## config.mk

```make
export PLATFORM = ihp-sg13g2
export DESIGN_NAME = jts16_obj_ram_ctrl
export DESIGN_NICKNAME = d
export VERILOG_FILES = /design/src/rtl/jts16_obj_ram_ctrl_pkg.sv /design/src/rtl/jts16_obj_copy.sv /design/src/rtl/jts16_obj_ram_ctrl.sv
export SDC_FILE = /design/constraint.sdc
export NUM_CORES = 1
export LEC_CHECK = 0
export BUFFER_PORTS_ARGS = -buffer_cell sg13g2_buf_2
export CELL_PAD_IN_SITES_DETAIL_PLACEMENT = 1
export CELL_PAD_IN_SITES_GLOBAL_PLACEMENT = 1
export CORE_ASPECT_RATIO = 2
export CORE_UTILIZATION = 30
export CTS_CLUSTER_DIAMETER = 200
export DETAILED_ROUTE_END_ITERATION = 10
export PLACE_DENSITY_LB_ADDON = 0.25
export SYNTH_ARGS = -nofsm -noshare
export SYNTH_HDL_FRONTEND = slang
export SYNTH_SLANG_ARGS = --single-unit
```

## constraint.sdc

```tcl
create_clock -name clk -period 1.4 [get_ports clk]
set_input_delay 0.21 -clock clk [delete_from_list [all_inputs] [get_ports clk]]
set_output_delay 0.21 -clock clk [all_outputs]
set_load 0.01 [all_outputs]
```

## src/rtl/jts16_obj_ram_ctrl_pkg.sv

```systemverilog
// Shared constants, FSM encodings and the display-port request bundle for the
// object RAM controller and its copy engine.
package jts16_obj_ram_ctrl_pkg;

  localparam int AW    = 10;
  localparam int WORDS = 1 << AW;
  localparam logic [AW-1:0] LAST_WORD = AW'(WORDS - 1);

  typedef enum logic [1:0] {
    C_IDLE = 2'd0,
    C_ACC  = 2'd1,
    C_DATA = 2'd2,
    C_DONE = 2'd3
  } cpu_st_e;

  typedef enum logic [1:0] {
    P_IDLE = 2'd0,
    P_RD   = 2'd1,
    P_WR   = 2'd2
  } copy_st_e;

  typedef struct packed {
    logic [AW-1:0] addr;
    logic [15:0]   din;
    logic          we;
  } disp_req_t;

endpackage

```

## src/rtl/jts16_obj_copy.sv

```systemverilog
// Live-to-display copy engine: on a qualified vblank rising edge, copies all
// words of the live object RAM into the display RAM, one word per two cycles.
module jts16_obj_copy
  import jts16_obj_ram_ctrl_pkg::*;
(
  input  logic          clk,
  input  logic          rst_n,
  input  logic          vblank,
  input  logic          swap_en,
  input  logic          cpu_acc,
  input  logic          scan_act,
  input  logic [15:0]   live_dout,
  output logic [AW-1:0] live_addr,
  output disp_req_t     disp_req,
  output logic          copy_busy,
  output logic          frame_done
);

  copy_st_e      st_q, st_d;
  logic [AW-1:0] cnt_q, cnt_d;
  logic          vblank_q, vblank_d;
  logic          frame_done_q, frame_done_d;
  logic          vb_rise;

  assign vb_rise = vblank & ~vblank_q;

  always_comb begin
    st_d          = st_q;
    cnt_d         = cnt_q;
    vblank_d      = vblank;
    frame_done_d  = 1'b0;
    disp_req.addr = cnt_q;
    disp_req.din  = live_dout;
    disp_req.we   = 1'b0;
    case (st_q)
      P_IDLE: if (vb_rise && swap_en) begin
        st_d  = P_RD;
        cnt_d = '0;
      end
      // The read address is on the live port whenever we are in P_RD; it only
      // counts as issued when the CPU is not taking the port this cycle.
      P_RD: if (!cpu_acc && !scan_act) st_d = P_WR;
      P_WR: begin
        if (scan_act) begin
          st_d = P_RD;
        end else begin
          disp_req.we = rst_n;
          if (cnt_q == LAST_WORD) begin
            st_d         = P_IDLE;
            frame_done_d = 1'b1;
          end else begin
            cnt_d = cnt_q + 1'b1;
            st_d  = P_RD;
          end
        end
      end
      default: st_d = P_IDLE;
    endcase
  end

  // vblank_q resets high so a vblank already asserted at release is not an edge.
  always_ff @(posedge clk) begin
    if (!rst_n) begin
      st_q         <= P_IDLE;
      cnt_q        <= '0;
      vblank_q     <= 1'b1;
      frame_done_q <= 1'b0;
    end else begin
      st_q         <= st_d;
      cnt_q        <= cnt_d;
      vblank_q     <= vblank_d;
      frame_done_q <= frame_done_d;
    end
  end

  assign live_addr  = cnt_q;
  assign copy_busy  = (st_q != P_IDLE);
  assign frame_done = frame_done_q;

endmodule

```

## src/rtl/jts16_obj_ram_ctrl.sv

```systemverilog
// Object RAM controller: CPU access FSM on the live RAM, display RAM port
// arbitration between the scanner and the live-to-display copy engine.
module jts16_obj_ram_ctrl
  import jts16_obj_ram_ctrl_pkg::*;
(
  input  logic          clk,
  input  logic          rst_n,
  input  logic          vblank,
  input  logic          swap_en,
  input  logic          cpu_cs,
  input  logic          cpu_rnw,
  input  logic [AW-1:0] cpu_addr,
  input  logic [15:0]   cpu_din,
  input  logic [1:0]    cpu_dsn,
  output logic [15:0]   cpu_dout,
  output logic          cpu_ok,
  output logic [AW-1:0] live_addr,
  output logic [15:0]   live_din,
  output logic [1:0]    live_we,
  input  logic [15:0]   live_dout,
  input  logic [AW-1:0] scan_addr,
  input  logic [15:0]   scan_din,
  input  logic          scan_we,
  input  logic          scan_act,
  output logic [15:0]   scan_dout,
  output logic [AW-1:0] disp_addr,
  output logic [15:0]   disp_din,
  output logic          disp_we,
  input  logic [15:0]   disp_dout,
  output logic          copy_busy,
  output logic          frame_done
);

  cpu_st_e       cst_q, cst_d;
  logic [15:0]   cpu_dout_q, cpu_dout_d;
  logic          cpu_acc;
  logic [AW-1:0] copy_addr;
  disp_req_t     copy_req;
  logic          copy_own;

  assign cpu_acc  = (cst_q == C_ACC);
  assign cpu_ok   = (cst_q == C_DONE);
  assign cpu_dout = cpu_dout_q;

  always_comb begin
    cst_d      = cst_q;
    cpu_dout_d = cpu_dout_q;
    case (cst_q)
      C_IDLE: if (cpu_cs && !cpu_ok) cst_d = C_ACC;
      C_ACC:  cst_d = C_DATA;
      C_DATA: begin
        if (cpu_rnw) cpu_dout_d = live_dout;
        cst_d = C_DONE;
      end
      C_DONE: if (!cpu_cs) cst_d = C_IDLE;
      default: cst_d = C_IDLE;
    endcase
  end

  always_ff @(posedge clk) begin
    if (!rst_n) begin
      cst_q      <= C_IDLE;
      cpu_dout_q <= '0;
    end else begin
      cst_q      <= cst_d;
      cpu_dout_q <= cpu_dout_d;
    end
  end

  // Live port: CPU always wins; otherwise the copy engine's read address.
  always_comb begin
    live_addr = copy_addr;
    live_din  = cpu_din;
    live_we   = 2'b00;
    if (cpu_acc) begin
      live_addr = cpu_addr;
      if (!cpu_rnw && rst_n) live_we = ~cpu_dsn;
    end
  end

  jts16_obj_copy u_copy (
    .clk        (clk),
    .rst_n      (rst_n),
    .vblank     (vblank),
    .swap_en    (swap_en),
    .cpu_acc    (cpu_acc),
    .scan_act   (scan_act),
    .live_dout  (live_dout),
    .live_addr  (copy_addr),
    .disp_req   (copy_req),
    .copy_busy  (copy_busy),
    .frame_done (frame_done)
  );

  // Scanner keeps the display port whenever it is active.
  assign copy_own  = copy_busy & ~scan_act;
  assign disp_addr = copy_own ? copy_req.addr : scan_addr;
  assign disp_din  = copy_own ? copy_req.din  : scan_din;
  assign disp_we   = copy_own ? copy_req.we   : scan_we;
  assign scan_dout = disp_dout;

endmodule

```

## ihp-sg13g2_excerpts/config.mk

```make
# Excerpt of ihp-sg13g2/config.mk
# The design's config.mk overrides what is set with ?=.
export DONT_USE_CELLS += \
sg13g2_lgcp_1 \
sg13g2_sighold \
sg13g2_slgcp_1 \
sg13g2_dfrbp_2
export CORE_MARGIN ?= 17.5
export PLACE_DENSITY ?= 0.65
export MIN_ROUTING_LAYER    ?= Metal2
export MAX_ROUTING_LAYER    ?= Metal5
```

## ihp-sg13g2_excerpts/tech.lef

```lef
# Excerpt of ihp-sg13g2/lef/sg13g2_tech.lef
LAYER Metal1
  TYPE ROUTING ;
  DIRECTION HORIZONTAL ;
  PITCH 0.42 ;
  WIDTH 0.16 ;
END Metal1
LAYER Metal2
  TYPE ROUTING ;
  DIRECTION VERTICAL ;
  PITCH 0.48 ;
  WIDTH 0.20 ;
END Metal2
LAYER Metal3
  TYPE ROUTING ;
  DIRECTION HORIZONTAL ;
  PITCH 0.42 ;
  WIDTH 0.20 ;
END Metal3
LAYER Metal4
  TYPE ROUTING ;
  DIRECTION VERTICAL ;
  PITCH 0.48 ;
  WIDTH 0.20 ;
END Metal4
LAYER Metal5
  TYPE ROUTING ;
  DIRECTION HORIZONTAL ;
  PITCH 0.42 ;
  WIDTH 0.20 ;
END Metal5
# Excerpt of ihp-sg13g2/lef/sg13g2_stdcell.lef
SITE CoreSite
  CLASS CORE ;
  SIZE 0.48 BY 3.78 ;
END CoreSite
```

## ihp-sg13g2_excerpts/setRC.tcl

```tcl
# Excerpt of ihp-sg13g2/setRC.tcl
# kohm/um and pF/um, for estimates until the routed wires are extracted.
set_layer_rc -layer Metal2 -resistance 2.53519E-03 -capacitance 1.69121E-04
set_layer_rc -layer Metal3 -resistance 1.54329E-03 -capacitance 1.82832E-04
set_layer_rc -layer Metal4 -resistance 6.31424E-04 -capacitance 1.66454E-04
set_layer_rc -layer Metal5 -resistance 6.84051E-04 -capacitance 8.57431E-05
set_wire_rc -signal -resistance 2.07259E-03 -capacitance 1.73072E-04
set_wire_rc -clock -resistance 2.48603E-03 -capacitance 1.44812E-04
```

## ihp-sg13g2_excerpts/cells.lib

```liberty
/* Parts of the Liberty data used for synthesis and timing (excerpt, values as in the source). It
   holds, for a selection of cell families, the type with the most total area after synthesis (run
   1). It also covers part of the worst setup path after layout (run 1). Delay tables are given for
   some arcs of that path, cut to the rows and columns near its slews and loads. Where several
   tables fit an arc's edges, the slowest sets its delay; tables that set no delay on this path are
   left out. Further tables are examples, with their first few index points only. Everything else is
   left out. */
/* ihp-sg13g2/lib/sg13g2_stdcell_typ_1p20V_25C.lib */
library (sg13g2_stdcell_typ_1p20V_25C) {
  delay_model : table_lookup;
  capacitive_load_unit (1,pf);
  leakage_power_unit : "1pW";
  time_unit : "1ns";
  voltage_unit : "1V";
  nom_temperature : 25;
  nom_voltage : 1.2;
  operating_conditions (sg13g2_stdcell_typ_1p20V_25C) {
    process : 1;
    temperature : 25;
    voltage : 1.2;
  }
  lu_table_template (TIMING_DELAY_7x7ds1) {
    variable_1 : input_net_transition;
    variable_2 : total_output_net_capacitance;
  }
  power_lut_template (passive_POWER_7x1ds1) {
    variable_1 : input_transition_time;
  }
  cell (sg13g2_and2_1) {
    area : 9.072;
    cell_leakage_power : 137.61;
    pin (X) {
      direction : "output";
      function : "(A*B)";
    }
    pin (A) {
      direction : "input";
      capacitance : 0.00254256;
    }
    pin (B) {
      direction : "input";
      capacitance : 0.00253612;
    }
  }
  cell (sg13g2_buf_1) {
    area : 7.2576;
    cell_leakage_power : 110.317;
    pin (X) {
      direction : "output";
      function : "A";
    }
    pin (A) {
      direction : "input";
      capacitance : 0.00226339;
    }
  }
  cell (sg13g2_buf_8) {
    area : 23.5872;
    pin (X) {
      direction : "output";
      function : "A";
      timing () {
        related_pin : "A";
        timing_sense : positive_unate;
        timing_type : combinational;
        cell_rise (TIMING_DELAY_7x7ds1) {
          index_1 ("0.0186, 0.0966");
          index_2 ("0.001, 0.1872");
          values ( \
            "0.0558704, 0.128711", \
            "0.0936785, 0.167695" \
          );
        }
      }
    }
    pin (A) {
      direction : "input";
      capacitance : 0.00856578;
    }
  }
  cell (sg13g2_dfrbpq_1) {
    area : 48.9888;
    cell_leakage_power : 510.516;
    pin (Q) {
      direction : "output";
      function : "IQ";
      timing () {
        related_pin : "CLK";
        timing_sense : non_unate;
        timing_type : rising_edge;
        cell_rise (TIMING_DELAY_7x7ds1) {
          index_1 ("0.0186, 0.0966");
          index_2 ("0.0234, 0.039");
          values ( \
            "0.221556, 0.264872", \
            "0.259702, 0.303134" \
          );
        }
      }
    }
    pin (CLK) {
      direction : "input";
      capacitance : 0.00276968;
      internal_power () {
        rise_power (passive_POWER_7x1ds1) {
          index_1 ("0.0186, 0.0966, 0.174");
          values ( \
            "0.0110468, 0.0106605, 0.0106869" \
          );
        }
      }
    }
    pin (D) {
      direction : "input";
      capacitance : 0.00141962;
    }
    pin (RESET_B) {
      direction : "input";
      capacitance : 0.00508666;
    }
    ff (IQ,IQN) {
      clear : "RESET_B'";
      clocked_on : "CLK";
      next_state : "D";
    }
  }
  cell (sg13g2_mux2_1) {
    area : 18.144;
    cell_leakage_power : 246.339;
    pin (X) {
      direction : "output";
      function : "(!S*A0)+(S*A1)";
      timing () {
        related_pin : "S";
        timing_sense : negative_unate;
        timing_type : combinational;
        when : "(A0 * !A1)";
        cell_fall (TIMING_DELAY_7x7ds1) {
          index_1 ("0.0186, 0.0966");
          index_2 ("0.001, 0.0234");
          values ( \
            "0.138607, 0.204684", \
            "0.171992, 0.237997" \
          );
        }
      }
    }
    pin (A0) {
      direction : "input";
      capacitance : 0.00278055;
    }
    pin (A1) {
      direction : "input";
      capacitance : 0.00288461;
    }
    pin (S) {
      direction : "input";
      capacitance : 0.00505031;
    }
  }
  cell (sg13g2_nor2_2) {
    area : 10.8864;
    pin (Y) {
      direction : "output";
      function : "!(A+B)";
      timing () {
        related_pin : "B";
        timing_sense : negative_unate;
        timing_type : combinational;
        cell_fall (TIMING_DELAY_7x7ds1) {
          index_1 ("0.0966, 0.174");
          index_2 ("0.001, 0.0234, 0.039");
          values ( \
            "0.0386333, 0.0870498, 0.10944", \
            "0.0485818, 0.112864, 0.141504" \
          );
        }
      }
    }
    pin (A) {
      direction : "input";
      capacitance : 0.00580332;
    }
    pin (B) {
      direction : "input";
      capacitance : 0.00560432;
    }
  }
}
```

Cells and area after synthesis (run 1), for the excerpt's cell types
- cells by type (cell type ; count ; area of all instances (um2)):
    dfrbpq_1 ; 32 ; 1567.6
    mux2_1 ; 48 ; 870.9
    buf_1 ; 35 ; 254.0
    and2_1 ; 19 ; 172.4
    nor2_2 ; 1 ; 10.9
    types not in the excerpt (19) ; 99 ; 896.2
    all cells ; 234 ; 3772.1

Worst setup path after layout (run 1), arc by arc
With extracted wires. A load is pins plus wire; the timer also models wire resistance, so a delay can differ from the table's value at that load.
- path kind: register to output
- launch clock arrival: 0.1667 ns
- arcs (cell type ; timing arc ; edges ; wire delay to the input (ns) ; input slew (ns) ; load capacitance (pF) ; arc delay (ns) ; arrival at the output (ns)):
    dfrbpq_1 ; CLK to Q ; rise to rise ; 0.0000 ; 0.0256 ; 0.0245 ; 0.2279 ; 0.3946
    nor2_2 ; B to Y ; rise to fall ; 0.0003 ; 0.1055 ; 0.0191 ; 0.0802 ; 0.4751
    nor2_2 ; B to Y ; fall to rise ; 0.0002 ; 0.0557 ; 0.0152 ; 0.0880 ; 0.5634
    buf_8 ; A to X ; rise to rise ; 0.0002 ; 0.0824 ; 0.0392 ; 0.1016 ; 0.6652
    buf_4 ; A to X ; rise to rise ; 0.0010 ; 0.0343 ; 0.0613 ; 0.1272 ; 0.7934
    mux2_1 ; S to X ; rise to fall ; 0.0028 ; 0.0759 ; 0.0037 ; 0.1710 ; 0.9672
    buf_2 ; A to X ; fall to fall ; 0.0000 ; 0.0379 ; 0.0136 ; 0.0870 ; 1.0542
- arrival: 1.0544 ns
- data required time: 1.1900 ns
- slack: 0.1356 ns

==> metrics, run 1 <==
prevailing post-synth register cell dfrbpq_1; vias per cell between 5 and 6; Critical Path Start Type flip-flop; RSZ-0062 raised after global routing no; Max-slew headroom 0.839; Ys Warns 1; I/O Buffers between 100 and 150; drt first pass iters 4; Final Max Slew Viols 0; top cells by area, synth dfrbpq_1 42%, mux2_1 23%, buf_1 6.7%; Final Wtd Congestion 0.508; worst-path maximum fanout 8; final worst path period share 0.903; layout cell share with drive strength beyond 1 0.373; hold bufs inserted after CTS 0; unique cell type count in the Yosys netlist 24; IO Count 184; DP HPWL roughly 9000 um; post-synth top area share 0.416; die height 194 um; synth cell count leaders 48 x mux2_1, 35 x buf_1, 32 x dfrbpq_1; Die W roughly 110 um; Root Buffer buf_8; total grt overflow 0; Total Power about 2.3 mW; TritonCTS clock tree built; initial antenna violation count 0; Initial Util 0.309; core area 12200 um^2; power per cell area around 450 nW/um^2; final hold slack about 0.22 ns; H-Tree Depth 3; first-pass GRT wire length approximately 15000 um; Worst path slowest cell dfrbpq_1; mean area per synthesized cell 16.1 um^2; skew final about 0.0015 ns; max-fanout violation count 0; Peak supply drop approximately 3000 uV; vias post-DR 1941; most numerous cell in the Yosys netlist mux2_1; Tmin final between 1 and 1.5 ns; final net count around 470; pin count of the biggest net entering global routing 9; area leader, netlist dfrbpq_1; clk sinks 32; Hold Violations, Final 0; Fill cells between 900 and 1000; Critical Path AT between 1 and 1.5 ns; total CTS buffers 9; Worst Max-Slew Pin Slew between 0.4 and 0.5 ns; status completed; Max clock buf depth 2; vias in the first global route 2063; Seq/Total Area, Yosys 0.416; cell seen most often among critical-path stages nor2_2; Area Growth Syn to Fin 37.4%; latest clock arrival within the worst-skew pair around 0.17 ns; Hold Path Class input port to flip-flop; DRC viols 0; setup violators final 0; antenna fix cells 0; # Max-Cap Violations 0; initial DRC count 75; final worst slack approximately 0.14 ns; setup TNS 0 ns; CP Capture Type primary output; Yosys reg bits 32; CP Data Required Time 1.19 ns; GRT Total Usage 0.0651; Critical Path, Cell by Cell nor2_2, nor2_2, buf_8, buf_4, mux2_1, buf_2; Mapped Area about 3800 um^2; WS Path Type flip-flop to primary output; Worst-path clk slew 0.03 ns; Max stage delay on crit path between 0.2 and 0.25 ns; Tap Cells 0; post-route ant nets 0; LEAKAGE 432 nW; die area between 20000 and 25000 um^2; Achievable Freq 791 MHz; Detailed Route WL between 10000 and 15000 um; wire per inst around 28 um; dpl ws 0.156 ns; row count 41; Mapped Cells around 230
power by group:
group	switching (mW)	total [mW]	internal, mW
logic	0.141	0.316	0.175
clock network	0.251	0.722	0.470
registers	0.00879	1.28	1.27
kinds of logic after synthesis:
kind of cell,count (synthesis),synth area share
and+or+nand+nor,73,0.174
muxes,50,0.241
buffers and inverters,50,0.0972
DFF,32,0.416
AOI/OAI and AO/OA,28,0.0697
other,1,0.00192
routing by layer:
metal / track usage / vias up / routed length, um
Metal5: 0 / - / 0
Metal3: 0.0820 / 34 / 3730
Metal4: 0.00274 / 0 / 123
Metal2: 0.187 / 862 / 6660
Metal1: - / 1045 / -
critical path: cells and delay by family, from the launching register on:
kind	cells	cell delay, ns
buffers and inverters	3	0.32
flip-flops	1	0.23
multiplexers	1	0.17
AND/OR/NAND/NOR	2	0.17
stage by stage:
step	std cells	cell area (um^2)	util
final	375	5180	0.425
after floorplan	265	4000	-
after global routing	375	5180	0.425
after global placement	366	4950	0.406
after CTS	375	5170	0.424
after detailed placement	366	4950	0.406
registers in the layout, indices dropped and copies added, names as in the netlist:
signal	count
u_copy.st_q	2
u_copy.live_addr	10
cst_q	2
cpu_dout	16
u_copy.vblank_q	1
u_copy.frame_done	1
timing repair:
item / in CTS / in global routing
resized for setup: 1 / 4
cloned: 0 / 0
endpoints found under the setup margin: 16 / 22
setup buffers: 0 / 0
path summary, 6_finish.rpt:
path	startpoint	end	slack, ns	cells past startpoint
worst max-delay path	u_copy.st_q[1]$_SDFFE_PN0P_	disp_addr[6]	0.14	6
worst min-delay path	scan_act	u_copy.st_q[1]$_SDFFE_PN0P_	0.22	2
worst max register to register	u_copy.live_addr[5]$_SDFFE_PN0P_	u_copy.live_addr[0]$_SDFFE_PN0P_	0.16	6
worst min register to register	u_copy.live_addr[9]$_SDFFE_PN0P_	u_copy.live_addr[9]$_SDFFE_PN0P_	0.33	2
cell usage in the layout, fill, tap and decap left out:
master / instances
o21ai_1: 13
inv_1: 8
buf_8: 10
a21oi_1: 12
nand2b_1: 3
or4_1: 1
and2_1: 19
nor2b_1: 3
nor2_1: 14
a21oi_2: 1
nand3b_1: 7
nand2_1: 10
nand4_1: 3
buf_2: 122
buf_4: 2
nor2_2: 3
or3_1: 1
tiehi: 32
dfrbpq_1: 32
buf_1: 18
mux2_2: 2
nor3_1: 5
mux2_1: 48
a22oi_1: 2
nand3_1: 4
area by class of cell:
type | count | area [um^2] | area share
clock buffers | 9 | 212 | 0.0410
repair buffers | 143 | 1290 | 0.249
multi-input cells | 151 | 1840 | 0.355
tie cells | 32 | 232 | 0.0448
flip-flops and latches | 32 | 1570 | 0.302
inverters | 8 | 43.5 | 0.00840
Power figures use the tool's default switching activity.
==> run 2: changes to the inputs <==
Settings changed: CORE_UTILIZATION 30 to 27.
Clock period 1.4 ns to 1.04 ns, I/O delays scaled along.
==> run 2 against run 1 <==
Compared with the run above:
- the run now ends with setup timing unresolved
- first-iteration DRC count shrank 29%
- utilization decreased by 0.12 points
- wire length is 4.1% higher
- sequential cell count unchanged
- clock skew up 0.00095 ns
- cell count increased by 7.5%
- critical endpoint is now disp_din[7]
- largest cell class unchanged
- highest routed layer unchanged
==> metrics, run 2 (synthesized netlist as in run 1, its figures left out) <==
TritonCTS clock tree built; final worst slack -0.0519 ns (-0.187 ns); status complete, but fails checks; initial antenna violation count 0 (unchanged); final hold slack 0.161 ns (-0.0551 ns); Die W 119 um (+3.8%); antenna fix cells 0 (unchanged); Worst Max-Slew Pin Slew 0.209 ns (-0.195 ns); Metal2 usage 0.179 (-0.00761); cell seen most often among critical-path stages nor2_2; Clock power frac 0.304 (-0.008); Tap Cells 0 (unchanged); H-Tree Depth 3 (unchanged); Hold Path Origin vblank; skew final 0.00241 ns (+0.000952 ns); Final Max Slew Viols 0 (unchanged); max-fanout violation count 0 (unchanged); hold bufs inserted after CTS 0 (unchanged); Root Buffer buf_8; WS Path Type flip-flop to primary output; Worst-path clk slew 0.03 ns (about the same); Worst path slowest cell dfrbpq_2; Max-slew headroom 0.917 (+0.0776); CP Capture Type primary output; switch share 0.176 (+0.00278); sequential power share 0.533 (-0.018); row count 43 (+4.9%); Tmin final ~1.1 ns; Critical Path AT 0.94 ns (-0.11 ns); Hold EP u_copy.vblank_q$_SDFF_PN1_; commonest non-fill, non-tap cells in the layout 124 x buf_2, 48 x mux2_1, 35 x buf_1; Largest register FFs 16 (unchanged); Max stage delay on crit path 0.19 ns (-0.04 ns); vias post-DR 1965 (+1.2%); Post-Place Cells 380 (+3.8%); wire per inst 27.2 um (-3.1%); vias in the first global route 2208 (+7.0%); Initial Util 0.279 (-0.0297); final net count 499 (+5.9%); commonest non-fill, non-tap cell in the layout buf_2; violated checks setup timing; # Max-Cap Violations 0 (unchanged); Total Power 3.22 mW (+39%); reg-to-reg endpoint u_copy.live_addr[5]$_SDFFE_PN0P_; switching power 567 uW (+42%); clk sinks 32 (unchanged); Logic pwr share 0.162 (+0.026); path depth of the worst reg2reg path 6 (unchanged); Hold Path Class input port to flip-flop; CP Data Required Time 0.88 ns (-0.31 ns); core area 13500 um^2 (+11%); Fill cells 995 (+9.6%); Area Growth Syn to Fin 51.6%; final worst path period share 1.05; Metal4 usage 0.00211 (-0.000630); total CTS buffers 9 (unchanged); non-filler cells, final 403 (+7.5%); DRC viols 0 (unchanged); die height 202 um (+4.4%); vias per cell 4.88 (-5.8%); Hold Violations, Final 0 (unchanged); I/O Buffers 119 (unchanged); worst-path maximum fanout 8 (unchanged); post-route ant nets 0 (unchanged); FF-to-FF setup slack 0.02 ns (-0.14 ns); GRT Total Usage 0.0632 (-0.00192); first-pass GRT wire length 16300 um (+8.0%); busiest grt layer Metal2; Critical Path Start Type flip-flop; reg2reg start u_copy.live_addr[4]$_SDFFE_PN0P_; power per cell area 563 nW/um^2 (+26%); initial DRC count 53 (-29%); setup violators final 26 (+26); GRT Metal3 Usage 0.0823 (+0.000304); total grt overflow 0 (unchanged); LEAKAGE 487 nW (+13%); Max clock buf depth 2 (unchanged); layout cell share with drive strength beyond 1 0.412 (+0.0386); latest clock arrival within the worst-skew pair 0.17 ns (about the same); DP HPWL 9140 um (+1.6%); Hold Path Cell Cnt 2 (unchanged); Pint 2.65 mW (+39%); Detailed Route WL 10900 um (+4.1%); die area 24000 um^2 (+8.3%); Achievable Freq around 900 MHz; RSZ-0062 raised after global routing yes; Critical Path, Cell by Cell nor2_2, nor2_2, buf_8, buf_16, mux2_1, buf_2; drt first pass iters 4 (unchanged); Peak supply drop 2880 uV (-4.4%); Final Wtd Congestion 0.521 (+2.4%); pin count of the biggest net entering global routing 9 (unchanged); IO Count 184 (unchanged)
==> run 2: power by group through the flow <==
| stage | Combinational, mW | Clock (mW) | Sequential (mW) |
|---|---|---|---|
| detailed placement | 0.449 | 0 | 1.73 |
| global placement | 0.444 | 0 | 1.73 |
| floorplan | 0.246 | 0 | 1.73 |
| global route | 0.566 | 1.06 | 1.72 |
| finish | 0.523 | 0.981 | 1.72 |
| CTS | 0.504 | 1.01 | 1.72 |
==> run 2: layer usage <==
layer   share of wire  wire, um
Metal4         0.0058        63
Metal2           0.62      6780
Metal5              0         0
Metal3           0.37      4100
==> run 2: critical path: cells and delay by family, from the launching register on <==
kind | cells | cell delay (ns)
buffers and inverters | 3 | 0.29
DFF | 1 | 0.19
and+or+nand+nor | 2 | 0.15
muxes | 1 | 0.15
==> run 2: how the worst max path moves through the flow <==
| stage | start | endpoint | cells after the start |
|---|---|---|---|
| after floorplan | u_copy.st_q[0]$_SDFFE_PN0P_ | disp_addr[5] | 5 |
| after global placement | vblank | u_copy.live_addr[4]$_SDFFE_PN0P_ | 7 |
| after detailed placement | vblank | u_copy.live_addr[4]$_SDFFE_PN0P_ | 7 |
| after CTS | u_copy.st_q[1]$_SDFFE_PN0P_ | disp_addr[8] | 6 |
| after global routing | u_copy.st_q[0]$_SDFFE_PN0P_ | disp_din[3] | 6 |
| final | u_copy.st_q[0]$_SDFFE_PN0P_ | disp_din[7] | 6 |
==> run 2: per-stage QoR <==
| stage | util | instance area (um^2) | setup WS, ns | TNS [ns] |
|---|---|---|---|---|
| 2_1_floorplan | - | 4000 | 0.00638 | 0 |
| 3_3_place_gp | 0.380 | 5130 | -0.0181 | -0.0269 |
| 3_5_place_dp | 0.380 | 5130 | -0.0426 | -0.168 |
| 4_1_cts | 0.415 | 5600 | -0.0784 | -1.86 |
| 5_1_grt | 0.424 | 5720 | -0.118 | -3.41 |
| 6_report | 0.424 | 5720 | -0.0519 | -1.13 |
==> run 2: area by class of cell <==
| type | instances | area [um^2] | share of cell area |
|---|---|---|---|
| Clock buffer | 9 | 212 | 0.0371 |
| Inverter | 8 | 45.4 | 0.00793 |
| Multi-Input combinational cell | 151 | 1880 | 0.329 |
| Sequential cell | 32 | 1570 | 0.275 |
| Tie cell | 32 | 232 | 0.0406 |
| Timing Repair Buffer | 171 | 1770 | 0.310 |
==> run 2: what timing repair did <==
action	in CTS	in global routing
setup buffers	11	3
pin swaps	2	3
endpoints found under the setup margin	40	58
resized for setup	18	16
